## config.mk

```make
export PLATFORM = ihp-sg13g2
export DESIGN_NAME = covox_fifo
export DESIGN_NICKNAME = d
export VERILOG_FILES = /design/src/rtl/covox_fifo_pkg.sv /design/src/rtl/covox_fifo_mem.sv /design/src/rtl/covox_fifo.sv
export SDC_FILE = /design/constraint.sdc
export NUM_CORES = 1
export LEC_CHECK = 0
export ABC_AREA = 1
export BUFFER_PORTS_ARGS = -buffer_cell sg13g2_buf_2
export CELL_PAD_IN_SITES_DETAIL_PLACEMENT = 1
export CELL_PAD_IN_SITES_GLOBAL_PLACEMENT = 2
export CORE_MARGIN = 20
export CORE_UTILIZATION = 37
export CTS_CLUSTER_DIAMETER = 80
export DETAILED_ROUTE_END_ITERATION = 7
export MAX_ROUTING_LAYER = Metal4
export PLACE_DENSITY_LB_ADDON = 0.1
export SETUP_SLACK_MARGIN = 0.2
export SYNTH_ARGS = -nofsm -noshare
export SYNTH_HDL_FRONTEND = slang
export SYNTH_SLANG_ARGS = --single-unit
```

## constraint.sdc

```tcl
create_clock -name clk -period 1.8 [get_ports clk]
set_input_delay 0.18 -clock clk [delete_from_list [all_inputs] [get_ports clk]]
set_output_delay 0.18 -clock clk [all_outputs]
set_load 0.005 [all_outputs]
```

## src/rtl/covox_fifo_pkg.sv

```systemverilog
// Shared sound-stage constants: default sizes, reset divisor and sequencer state encoding.
package covox_fifo_pkg;

  localparam int DEF_DEPTH_LOG2 = 4;
  localparam int DEF_DIV_W      = 12;
  // 28 MHz / (635 + 1) ~= 44.0 kHz
  localparam int DIV_RST        = 635;

  typedef enum logic {
    ST_IDLE  = 1'b0,
    ST_COUNT = 1'b1
  } covox_st_e;

endpackage

```

## src/rtl/covox_fifo_mem.sv

```systemverilog
// Sample FIFO storage and pointers; synchronous write, registered read on pop.
module covox_fifo_mem
  import covox_fifo_pkg::*;
#(
  parameter int DEPTH_LOG2 = DEF_DEPTH_LOG2
) (
  input  logic                  clk,
  input  logic                  rst,
  input  logic                  flush,
  input  logic                  push,
  input  logic                  pop,
  input  logic [7:0]            wdata,
  output logic [7:0]            rdata,
  output logic [DEPTH_LOG2:0]   level
);

  localparam int DEPTH = 1 << DEPTH_LOG2;

  logic [7:0]            mem_q [DEPTH];
  logic [DEPTH_LOG2-1:0] wr_ptr_q, rd_ptr_q;
  logic [DEPTH_LOG2:0]   level_q;
  logic [7:0]            rdata_q;

  // Storage is deliberately left out of reset.
  always_ff @(posedge clk) begin
    if (push) mem_q[wr_ptr_q] <= wdata;
  end

  always_ff @(posedge clk or posedge rst) begin
    if (rst) begin
      wr_ptr_q <= '0;
      rd_ptr_q <= '0;
      level_q  <= '0;
      rdata_q  <= 8'h00;
    end else if (flush) begin
      wr_ptr_q <= '0;
      rd_ptr_q <= '0;
      level_q  <= '0;
    end else begin
      // Pointers wrap naturally at the power-of-two depth.
      if (push) wr_ptr_q <= wr_ptr_q + DEPTH_LOG2'(1);
      if (pop) begin
        rd_ptr_q <= rd_ptr_q + DEPTH_LOG2'(1);
        rdata_q  <= mem_q[rd_ptr_q];
      end
      case ({push, pop})
        2'b10:   level_q <= level_q + (DEPTH_LOG2+1)'(1);
        2'b01:   level_q <= level_q - (DEPTH_LOG2+1)'(1);
        default: level_q <= level_q;
      endcase
    end
  end

  assign rdata = rdata_q;
  assign level = level_q;

endmodule

```

## src/rtl/covox_fifo.sv

```systemverilog
// Covox sample FIFO: CPU pushes bytes, a programmable divisor paces pops to the sound stage.
module covox_fifo
  import covox_fifo_pkg::*;
#(
  parameter int DEPTH_LOG2 = DEF_DEPTH_LOG2,
  parameter int DIV_W      = DEF_DIV_W
) (
  input  logic                clk,
  input  logic                rst,
  input  logic [7:0]          din,
  input  logic                smp_wr,
  input  logic                div_lo_wr,
  input  logic                div_hi_wr,
  input  logic                en,
  input  logic                flush,
  output logic [7:0]          dout,
  output logic                covox_wr,
  output logic [DEPTH_LOG2:0] level,
  output logic                full,
  output logic                empty,
  output logic                underrun,
  output logic                overflow
);

  localparam logic [DEPTH_LOG2:0] DEPTH_CNT = (DEPTH_LOG2+1)'(1 << DEPTH_LOG2);

  covox_st_e        st_q, st_d;
  logic [DIV_W-1:0] cnt_q, cnt_d, div_q, div_d;
  logic             tick, push, pop;
  logic             covox_wr_q, underrun_q, underrun_d, overflow_q, overflow_d;

  always_comb begin
    st_d  = st_q;
    cnt_d = cnt_q;
    tick  = 1'b0;
    unique case (st_q)
      ST_IDLE: begin
        if (en) begin
          st_d  = ST_COUNT;
          cnt_d = div_q;
        end
      end
      ST_COUNT: begin
        if (!en) begin
          st_d = ST_IDLE;
        end else if (cnt_q == '0) begin
          tick  = 1'b1;
          cnt_d = div_q;
        end else begin
          cnt_d = cnt_q - DIV_W'(1);
        end
      end
    endcase
  end

  // Divisor only reaches the counter at reload, so a running period is never cut short.
  always_comb begin
    div_d = div_q;
    if (div_lo_wr) div_d[7:0]       = din;
    if (div_hi_wr) div_d[DIV_W-1:8] = din[DIV_W-9:0];
  end

  assign full  = (level == DEPTH_CNT);
  assign empty = (level == '0);

  // Flush wins over both ends; a pop frees the slot a same-cycle push needs when full.
  assign pop  = tick && !empty && !flush;
  assign push = smp_wr && !flush && (!full || pop);

  assign underrun_d = !flush && (underrun_q || (tick && empty));
  assign overflow_d = !flush && (overflow_q || (smp_wr && full && !pop));

  always_ff @(posedge clk or posedge rst) begin
    if (rst) begin
      st_q       <= ST_IDLE;
      cnt_q      <= '0;
      div_q      <= DIV_W'(DIV_RST);
      covox_wr_q <= 1'b0;
      underrun_q <= 1'b0;
      overflow_q <= 1'b0;
    end else begin
      st_q       <= st_d;
      cnt_q      <= cnt_d;
      div_q      <= div_d;
      covox_wr_q <= pop;
      underrun_q <= underrun_d;
      overflow_q <= overflow_d;
    end
  end

  covox_fifo_mem #(.DEPTH_LOG2(DEPTH_LOG2)) u_mem (
    .clk   (clk),
    .rst   (rst),
    .flush (flush),
    .push  (push),
    .pop   (pop),
    .wdata (din),
    .rdata (dout),
    .level (level)
  );

  assign covox_wr = covox_wr_q;
  assign underrun = underrun_q;
  assign overflow = overflow_q;

endmodule

```

==> impl_metrics.csv, run 1 <==
group,metric,value,unit
setup_path,r2r_cells,15,
clocking,clock_sinks,177,
floorplanning,ios,33,
sta,worst_pin_slew,311.6,ps
floorplanning,num_tap_cells,0,
drt,viasPerCell,5.495,
layout,num_antenna_cells,0,
sta,slew_viol_final,0,
grt,grt_pass1_vias,7613,
setup_path,cpMaxStageDelayCell,"dfrbpq_2",
sta,finClkSkew,5.541,ps
setup_path,crit_path_end_kind,"register",
clocking,cts_tree,"done",
synthesis,syn_inst,939,
grt,grt_overflow,0,
layout,syn2layout_area_growth,32.10,%
clocking,clock_path_buffers,3,
placed_design,portBuffers,32,
sta,setup_viol,9,
floorplanning,rows,52,
sta,hold_violations,0,
clocking,htreeDepth,5,
synthesis,synth.distinct_cells,26,
sta,fin_crit_sh,1.011,
synthesis,ys_ff_latch,177,
power,irDropWorstVdd,7.946,mV
drt,wl_per_cell,26.61,µm
setup_path,crit_end,"u_mem.mem_q[4][1]",
synthesis,synth_top_area_cell,"dfrbpq_1",
drt,dr.pass1.iters,4,
setup_path,rr_startpoint,"cnt_q[0]",
clocking,root_buffer,"buf_8",
synthesis,synthTopCellsByArea,"dfrbpq_1 58%, o21ai_1 12%, nand2_1 7.7%, nor2_1 5.4%, a21oi_1 2.5%",
drt,ant_nets,0,
floorplanning,coreArea,39530,µm²
sta,timing.final.ws_setup,-19.51,ps
floorplanning,die_area,58290,µm²
layout,multiInputGateArea,5701,µm²
setup_path,cp_common_cell,"nand2_2",
power,power.density,522.7,nW/µm²
synthesis,synth_seq_area_share,0.5775,
drt,vias,7077,
layout,regArea,8676,µm²
clocking,clock_latency,370,ps
drt,drc,0,
sta,slew_headroom,0.8757,
floorplanning,die_x,241.4,µm
setup_path,worstPathMaxFanout,6,
sta,hold_ws,35.36,ps
setup_path,rrSetupSlack,-20,ps
grt,grt_max_degree,17,
sta,finalCriticalPeriod,1820,ps
status,violations,"fanout limit, setup timing",
setup_path,r2r-end,"u_mem.mem_q[4][1]",
sta,max_freq,549.6,MHz
power,p_leak,1242,nW
setup_path,cp-start-kind,"register",
status,status,"finished, violations left",
clocking,clk_pin_slew,30,ps
synthesis,synth_area,15010,µm²
placed_design,dpl.hpwl,25.45,mm
sta,drv_fanout,1,
layout,layout-drive-gt1-share,0.1863,
setup_path,cpLargestDelayFamily,"simple AND/OR/NAND/NOR gates",
grt,grt_pass1_wl,52.29,mm
clocking,cts_made_buffers,49,
setup_path,crit_buf_inv,2,
layout,num-fill-cells,2678,
flow_run,drv_cap,0,
setup_path,worstSetupPathType,"reg -> reg",
synthesis,synth_area_per_cell,15.99,µm²
drt,wirelength,34.28,mm
setup_path,startpoint,"cnt_q[0]",
setup_path,crit_chain,"nor2_2, nand3_1, nor3_2, nand4_1, nor3_2, nand2_2, nand2_2, nand2_2, nor2_2, nand2_2, nor2_2, buf_1, nand2_2, buf_8, o21ai_1",
floorplanning,fp.dieH,241.4,µm
setup_path,path_depth,15,
synthesis,synth_top_area_frac,0.5775,
sta,rsz0062_at_grt,"yes",
layout,fin_nets,1290,
synthesis,yosysWarnings,1,
grt,grt.total_usage,0.1076,
power,power,0.01037,W
floorplanning,initial_utilization,0.3798,
setup_path,critical_path_arrival,2060,ps
setup_path,critical_path_required,2040,ps
drt,drt_iter0_markers,264,
placed_design,globalplace.congestion,0.5938,
grt,antenna_found_initial,0,
setup_path,cpPeakStageDelay,180,ps
placed_design,pre_cts_ws,-56.81,ps
layout,utilization,0.5017,
worst_hold_path,min_path_type,"in -> reg",
-- cell families after synthesis --
group / count (synthesis) / synth area share
AO/OA/AOI/OAI: 250 / 0.1530
XOR/XNOR: 8 / 0.007734
buffers and inverters: 120 / 0.05499
flip-flops: 177 / 0.5775
other: 1 / 0.0004834
AND/OR/NAND/NOR: 383 / 0.2063
-- stage by stage --
stage	cells	cell area (µm²)	TNS (ps)
6_report	1288	19830	-75.06
5_1_grt	1288	19830	-14910
4_1_cts	1272	19230	-565.6
3_5_place_dp	1179	16960	-621.5
3_3_place_gp	1179	16960	-52.76
2_1_floorplan	1066	15990	0
-- worst reg2reg max path: stages (launching register included) --
cell and delay (ps):
dfrbpq_2 180, nor2_2 60, nand3_1 120, nor3_2 120, nand4_1 170, nor3_2 120
nand2_2 80, nand2_2 40, nand2_2 50, nor2_2 110, nand2_2 100, nor2_2 90
buf_1 90, nand2_2 130, buf_8 140, o21ai_1 90
-- cell type report --
type / instances / area share
multi-input cells: 641 / 0.2874
inverters: 67 / 0.01894
clock buffers: 49 / 0.07584
clock inverters: 15 / 0.004117
repair buffers: 211 / 0.1294
flip-flops and latches: 177 / 0.4375
tie cells: 128 / 0.04684
-- layer usage --
metal	GRT usage	vias up	part of all wire	wire, µm
Metal1	-	3814	-	-
Metal2	0.1895	3227	0.54	18480
Metal3	0.1277	36	0.45	15510
Metal4	0	0	0.0083	285
Metal5	-	-	0	0
-- registers in the layout, summed over array words and instances (netlist names) --
signal          flops
u_mem.mem_q       128
cnt_q              12
div_q              12
u_mem.rdata         8
u_mem.level         5
u_mem.rd_ptr_q      4
u_mem.wr_ptr_q      4
covox_wr            1
overflow            1
st_q                1
underrun            1
-- cells in the final DEF (no fill, tap or decap), types with 3 or more instances in the layout --
master,synthesis,routed
a21o_1,6,6
a21oi_1,41,38
a21oi_2,0,3
a22oi_1,4,4
buf_1,36,91
buf_16,0,22
buf_2,9,61
buf_4,8,10
buf_8,0,65
dfrbpq_1,177,174
dfrbpq_2,0,3
dlygate4sd3_1,0,11
inv_1,66,76
inv_2,1,6
nand2_1,160,128
nand2_2,19,51
nand2b_1,15,15
nand3_1,15,15
nor2_1,112,106
nor2_2,4,10
nor3_1,22,19
nor3_2,3,6
nor4_1,23,22
o21ai_1,199,199
or2_1,3,3
tiehi,1,128
xnor2_1,8,8
-- cells in the mapped netlist --
| library cell | instances |
|---|---|
| a21oi_1 | 41 |
| a21o_1 | 6 |
| xnor2_1 | 8 |
| buf_1 | 36 |
| inv_2 | 1 |
| nor4_1 | 23 |
| buf_2 | 9 |
| nor3_1 | 22 |
| a22oi_1 | 4 |
| inv_1 | 66 |
| nor2b_1 | 3 |
| nand2_2 | 19 |
| buf_4 | 8 |
| dfrbpq_1 | 177 |
| nand4_1 | 2 |
| nand2_1 | 160 |
| tiehi | 1 |
| and3_1 | 1 |
| or2_1 | 3 |
| nand2b_1 | 15 |
| nor3_2 | 3 |
| nor2_2 | 4 |
| nor2b_2 | 1 |
| nor2_1 | 112 |
| nand3_1 | 15 |
| o21ai_1 | 199 |
-- worst min path at each step --
stage / from / end / depth (start not counted)
global route: smp_wr / overflow / 3
CTS: smp_wr / overflow / 3
global placement: u_mem.mem_q[0][4] / u_mem.mem_q[0][4] / 2
finish: smp_wr / overflow / 3
detailed placement: u_mem.rdata[1] / u_mem.rdata[1] / 2
floorplan: en / st_q / 0
-- where the power goes --
group	internal, W	switching, W
logic	0.000237	0.000350
clock network	0.00266	0.00133
registers	0.00569	0.0000984
total	0.00859	0.00178
-- timing repair --
| item | in CTS | in global routing |
|---|---|---|
| pin swaps | 8 | 8 |
| hold buffers | 11 | 0 |
| setup endpoints to repair | 142 | 153 |
| endpoints found under the hold margin | 12 | 0 |
| setup buffers | 18 | 16 |
| resized for setup | 69 | 72 |
Power figures use the tool's default switching activity.
==> run 2, diff against run 1 <==
SKIP_LAST_GASP = 1   (was not set)
==> run 2 against run 1 <==
The run still ends with fanout limit, setup timing unresolved. Cell area fell by 0.32%. Wire length fell by 0.19%. Global-route usage barely moved. Clock power barely moved. Sequential share of layout area rose by 0.14 points. Clock skew barely moved. Sequential cell count did not move. Final cell count rose by 0.16%. Critical path type unchanged. Largest power group unchanged.
==> impl_metrics.csv, run 2 (synthesized netlist as in run 1, its figures left out) <==
group,metric,value,unit
clocking,cts_made_buffers,49,
placed_design,dpl.hpwl,25.45,mm
floorplanning,num_tap_cells,0,
layout,num_antenna_cells,0,
flow_run,drv_cap,0,
sta,worst_pin_slew,309.2,ps
sta,finalCriticalPeriod,1820,ps
sta,slew_headroom,0.8767,
layout,regMostFlops,"u_mem.mem_q",
clocking,root_buffer,"buf_8",
setup_path,crit_path_end_kind,"register",
clocking,cts_tree,"done",
layout,largest_reg_flops,128,
setup_path,critical_path_required,2030,ps
drt,wl_per_cell,26.52,µm
worst_hold_path,min_path_type,"in -> reg",
floorplanning,fp.dieH,241.4,µm
setup_path,rrSetupSlack,-20,ps
sta,setup_viol,6,
sta,tns,-51.51,ps
layout,final_cells,1290,
sta,hold_violations,0,
clocking,htreeDepth,5,
sta,timing.final.ws_setup,-19.50,ps
floorplanning,initial_utilization,0.3798,
setup_path,r2r-end,"u_mem.mem_q[11][2]",
floorplanning,rows,52,
layout,syn2layout_area_growth,31.67,%
setup_path,worstSetupPathType,"reg -> reg",
sta,fin_crit_sh,1.011,
sta,drv_fanout,1,
sta,slew_viol_final,0,
grt,antenna_found_initial,0,
floorplanning,ios,33,
setup_path,cp-start-kind,"register",
power,irDropWorstVdd,8.620,mV
grt,grt.total_usage,0.1072,
floorplanning,die_x,241.4,µm
sta,rsz0062_at_grt,"yes",
status,violations,"fanout limit, setup timing",
drt,viasPerCell,5.456,
layout,layout_commonest_cell,"o21ai_1",
setup_path,worstPathMaxFanout,7,
setup_path,crit_end,"u_mem.mem_q[11][2]",
drt,drc,0,
clocking,clk_pin_slew,30,ps
clocking,clock_path_buffers,3,
sta,finClkSkew,5.991,ps
status,status,"finished, violations left",
clocking,clock_sinks,177,
layout,fin_nets,1292,
grt,grt_max_degree,17,
drt,drt_iter0_markers,288,
power,p_leak,1242,nW
setup_path,rr_startpoint,"cnt_q[0]",
setup_path,r2r_cells,15,
drt,dr.pass1.iters,4,
placed_design,portBuffers,32,
clocking,clock_latency,370,ps
setup_path,critical_path_arrival,2050,ps
placed_design,dpl.cell_count,1179,
grt,grt_overflow,0,
sta,max_freq,549.6,MHz
layout,utilization,0.5001,
drt,vias,7038,
layout,layout_common_cells,"199 x o21ai_1, 174 x dfrbpq_1, 130 x nand2_1",
floorplanning,die_area,58290,µm²
floorplanning,coreArea,39530,µm²
setup_path,startpoint,"cnt_q[0]",
drt,ant_nets,0,
layout,largestRegisters,"u_mem.mem_q x128, cnt_q x12, div_q x12",
grt,grt_pass1_wl,52.03,mm
drt,wirelength,34.21,mm
layout,layout-drive-gt1-share,0.1853,
placed_design,globalplace.congestion,0.5938,
power,power.density,523.9,nW/µm²
grt,grt_pass1_vias,7589,
sta,hold_ws,34.47,ps
==> run 2: final cells by class <==
cell class,instances,area (µm²)
fill,2687,19760
sequential,177,8676
multi-input combinational,641,5701
timing repair buffer,213,2502
clock buffer,49,1504
tie,128,929.0
inverter,67,375.6
clock inverter,15,81.65
==> run 2: per-layer routing <==
metal | vias to the layer above | routed length [µm] | global-route usage
Metal1 | 3821 | - | -
Metal2 | 3182 | 18410 | 0.1885
Metal3 | 35 | 15360 | 0.1273
Metal4 | 0 | 447 | 0
Metal5 | - | 0 | -
==> run 2: what timing repair did <==
item / in CTS / in global routing
gates cloned: 0 / 0
resized for setup: 35 / 99
hold endpoints to repair: 12 / 0
pin swaps: 4 / 7
setup buffers: 18 / 18
hold buffers: 11 / 0
endpoints found under the setup margin: 142 / 155
==> run 2: worst min-delay path by stage <==
stage                                  from           endpoint  slack (ps)  cells after the start
after floorplan                          en               st_q         210                      0
after global placement    u_mem.mem_q[0][4]  u_mem.mem_q[0][4]         280                      2
after detailed placement     u_mem.rdata[1]     u_mem.rdata[1]         280                      2
after CTS                            smp_wr           overflow           6                      3
after global routing                 smp_wr           overflow          10                      3
final                                smp_wr           overflow          30                      3
==> run 2: critical path, stage by stage (launching register included) <==
cell and delay [ps]:
dfrbpq_2 180, nor2_2 60, nand3_1 120, nor3_2 110, nand4_1 170, nor3_2 120, nand2_2 80, nand2_2 40
nand2_2 50, nor2_2 110, inv_2 70, nor2_2 110, buf_2 120, nand2_2 100, buf_8 130, o21ai_1 90
==> run 2: stage by stage <==
step / cell area [µm²] / total power (W) / worst slack [ps]
CTS: 19040 / 0.01038 / -37.10
global route: 19770 / 0.01070 / -165.8
floorplan: 15990 / 0.006161 / 32.51
finish: 19770 / 0.01036 / -19.50
global placement: 16960 / 0.006345 / -14.49
detailed placement: 16960 / 0.006359 / -56.81
==> run 2: where the power goes <==
group / switching, W / internal [W]
combinational: 0.000349 / 0.000236
sequential: 0.0000977 / 0.00569
clock: 0.00132 / 0.00266
total: 0.00177 / 0.00859
==> run 3, diff against run 2 <==
MAX_ROUTING_LAYER = not set   (was Metal4)
==> run 3 against run 2 <==
The flow still finishes with violations (fanout limit, setup timing). Global-route usage decreased by 3.0 points. Critical path type unchanged. Sequential power about the same. Maximum frequency fell by 0.22%. Highest routed layer unchanged.
==> impl_metrics.csv, run 3 (synthesized netlist as in run 1, its figures left out) <==
group,metric,value,unit
power,power,0.01038,W
grt,grt_pass1_vias,7530,
clocking,clock_path_buffers,3,
grt,metal4_usage,0,
layout,largest_reg_flops,128,
clocking,clock_sinks,177,
layout,final_cells,1288,
drt,wl_per_cell,26.60,µm
setup_path,worstPathMaxFanout,8,
clocking,htreeDepth,5,
floorplanning,initial_utilization,0.3798,
sta,setup_viol,19,
status,status,"finished, violations left",
power,power.density,525.7,nW/µm²
grt,use_metal2,0.1887,
drt,wirelength,34.26,mm
setup_path,critical_path_arrival,2060,ps
layout,layout_commonest_cell,"o21ai_1",
grt,grt.total_usage,0.07736,
sta,rsz0062_at_grt,"yes",
power,p_leak,1244,nW
drt,viasPerCell,5.472,
layout,fin_nets,1290,
grt,grt.metal3_usage,0.1272,
grt,top_usage_layer,"Metal2",
clocking,root_buffer,"buf_8",
floorplanning,fp.dieH,241.4,µm
sta,finClkSkew,7.965,ps
drt,vias,7048,
layout,regMostFlops,"u_mem.mem_q",
sta,fin_crit_sh,1.013,
worst_hold_path,min_path_type,"in -> reg",
sta,worst_pin_slew,311.5,ps
layout,layout_common_cells,"199 x o21ai_1, 174 x dfrbpq_1, 130 x nand2_1",
layout,syn2layout_area_growth,31.47,%
floorplanning,num_tap_cells,0,
sta,slew_viol_final,0,
clocking,clk_pin_slew,30,ps
clocking,clock_latency,380,ps
floorplanning,die_area,58290,µm²
sta,max_freq,548.4,MHz
sta,tns,-176.1,ps
flow_run,drv_cap,0,
grt,grt_pass1_wl,52.01,mm
grt,antenna_found_initial,0,
clocking,cts_made_buffers,49,
grt,grt_max_degree,17,
layout,num-fill-cells,2686,
sta,drv_fanout,1,
clocking,cts_tree,"done",
placed_design,dpl.cell_count,1179,
power,irDropWorstVdd,7.986,mV
floorplanning,die_x,241.4,µm
drt,ant_nets,0,
drt,dr.pass1.iters,4,
status,violations,"fanout limit, setup timing",
placed_design,dpl.hpwl,25.45,mm
setup_path,worstSetupPathType,"reg -> reg",
layout,num_antenna_cells,0,
floorplanning,coreArea,39530,µm²
floorplanning,ios,33,
drt,drc,0,
placed_design,dpl_cell_area,16960,µm²
floorplanning,rows,52,
placed_design,globalplace.congestion,0.4823,
grt,grt_overflow,0,
sta,finalCriticalPeriod,1823,ps
layout,layout-drive-gt1-share,0.1863,
setup_path,crit_path_end_kind,"register",
layout,stdcell_area,19740,µm²
drt,drt_iter0_markers,282,
sta,slew_headroom,0.8758,
sta,hold_violations,0,
setup_path,cp-start-kind,"register",
sta,timing.final.ws_setup,-23.50,ps
setup_path,critical_path_required,2040,ps
layout,largestRegisters,"u_mem.mem_q x128, cnt_q x12, div_q x12",
placed_design,portBuffers,32,
run 3: cell type report:
type	instances	area, µm²	share of cell area
clock buffers	49	1504	0.07620
clock inverters	15	81.65	0.004136
inverters	67	375.6	0.01903
multi-input cells	641	5704	0.2890
flip-flops and latches	177	8676	0.4396
tie cells	128	929.0	0.04706
repair buffers	211	2468	0.1250
run 3: worst paths after layout:
kind / start / to / slack [ps] / depth (start not counted)
min in group asynchronous: rst / underrun / 110 / 2
min: smp_wr / overflow / 30 / 3
min reg2reg: u_mem.rdata[4] / u_mem.rdata[4] / 290 / 2
max reg2reg: cnt_q[0] / u_mem.mem_q[12][3] / -20 / 16
max: cnt_q[0] / u_mem.mem_q[12][3] / -20 / 16
max in group asynchronous: rst / u_mem.level[3] / 1170 / 4
run 3: repair_timing:
item / in CTS / in global routing
hold endpoints to repair: 12 / 0
endpoints found under the setup margin: 142 / 155
hold buffers: 11 / 0
pin swaps: 4 / 7
setup buffers: 18 / 16
resized for setup: 35 / 98
run 3: where the power goes:
group | internal [W] | total [W] | switching, W
clock network | 0.00266 | 0.00401 | 0.00134
logic | 0.000237 | 0.000587 | 0.000351
registers | 0.00569 | 0.00578 | 0.0000980
run 3: routing by layer:
| metal | vias up | wire (µm) |
|---|---|---|
| Metal1 | 3816 | - |
| Metal2 | 3214 | 18590 |
| Metal3 | 18 | 15490 |
| Metal4 | 0 | 180 |
| Metal5 | - | 0 |
run 3: metrics by stage:
stage                     worst slack (ps)    util  hold slack [ps]
after floorplan                      32.51       -            212.2
after global placement              -14.49  0.4289            275.7
after detailed placement            -56.81  0.4289            281.9
after CTS                           -37.10  0.4816            6.229
after global routing                -151.5  0.4993            11.69
final                               -23.50  0.4993            34.98
run 3: worst max-delay path: stages, from the launching register on:
cell	delay (ps)
dfrbpq_2	180
nor2_2	60
nand3_1	120
nor3_2	120
nand4_1	170
nor3_2	130
nand2_2	80
nand2_2	40
nand2_2	50
nor2_2	120
nand2_2	100
nor2_2	70
buf_2	90
buf_2	70
nand2_2	90
buf_8	120
o21ai_1	80
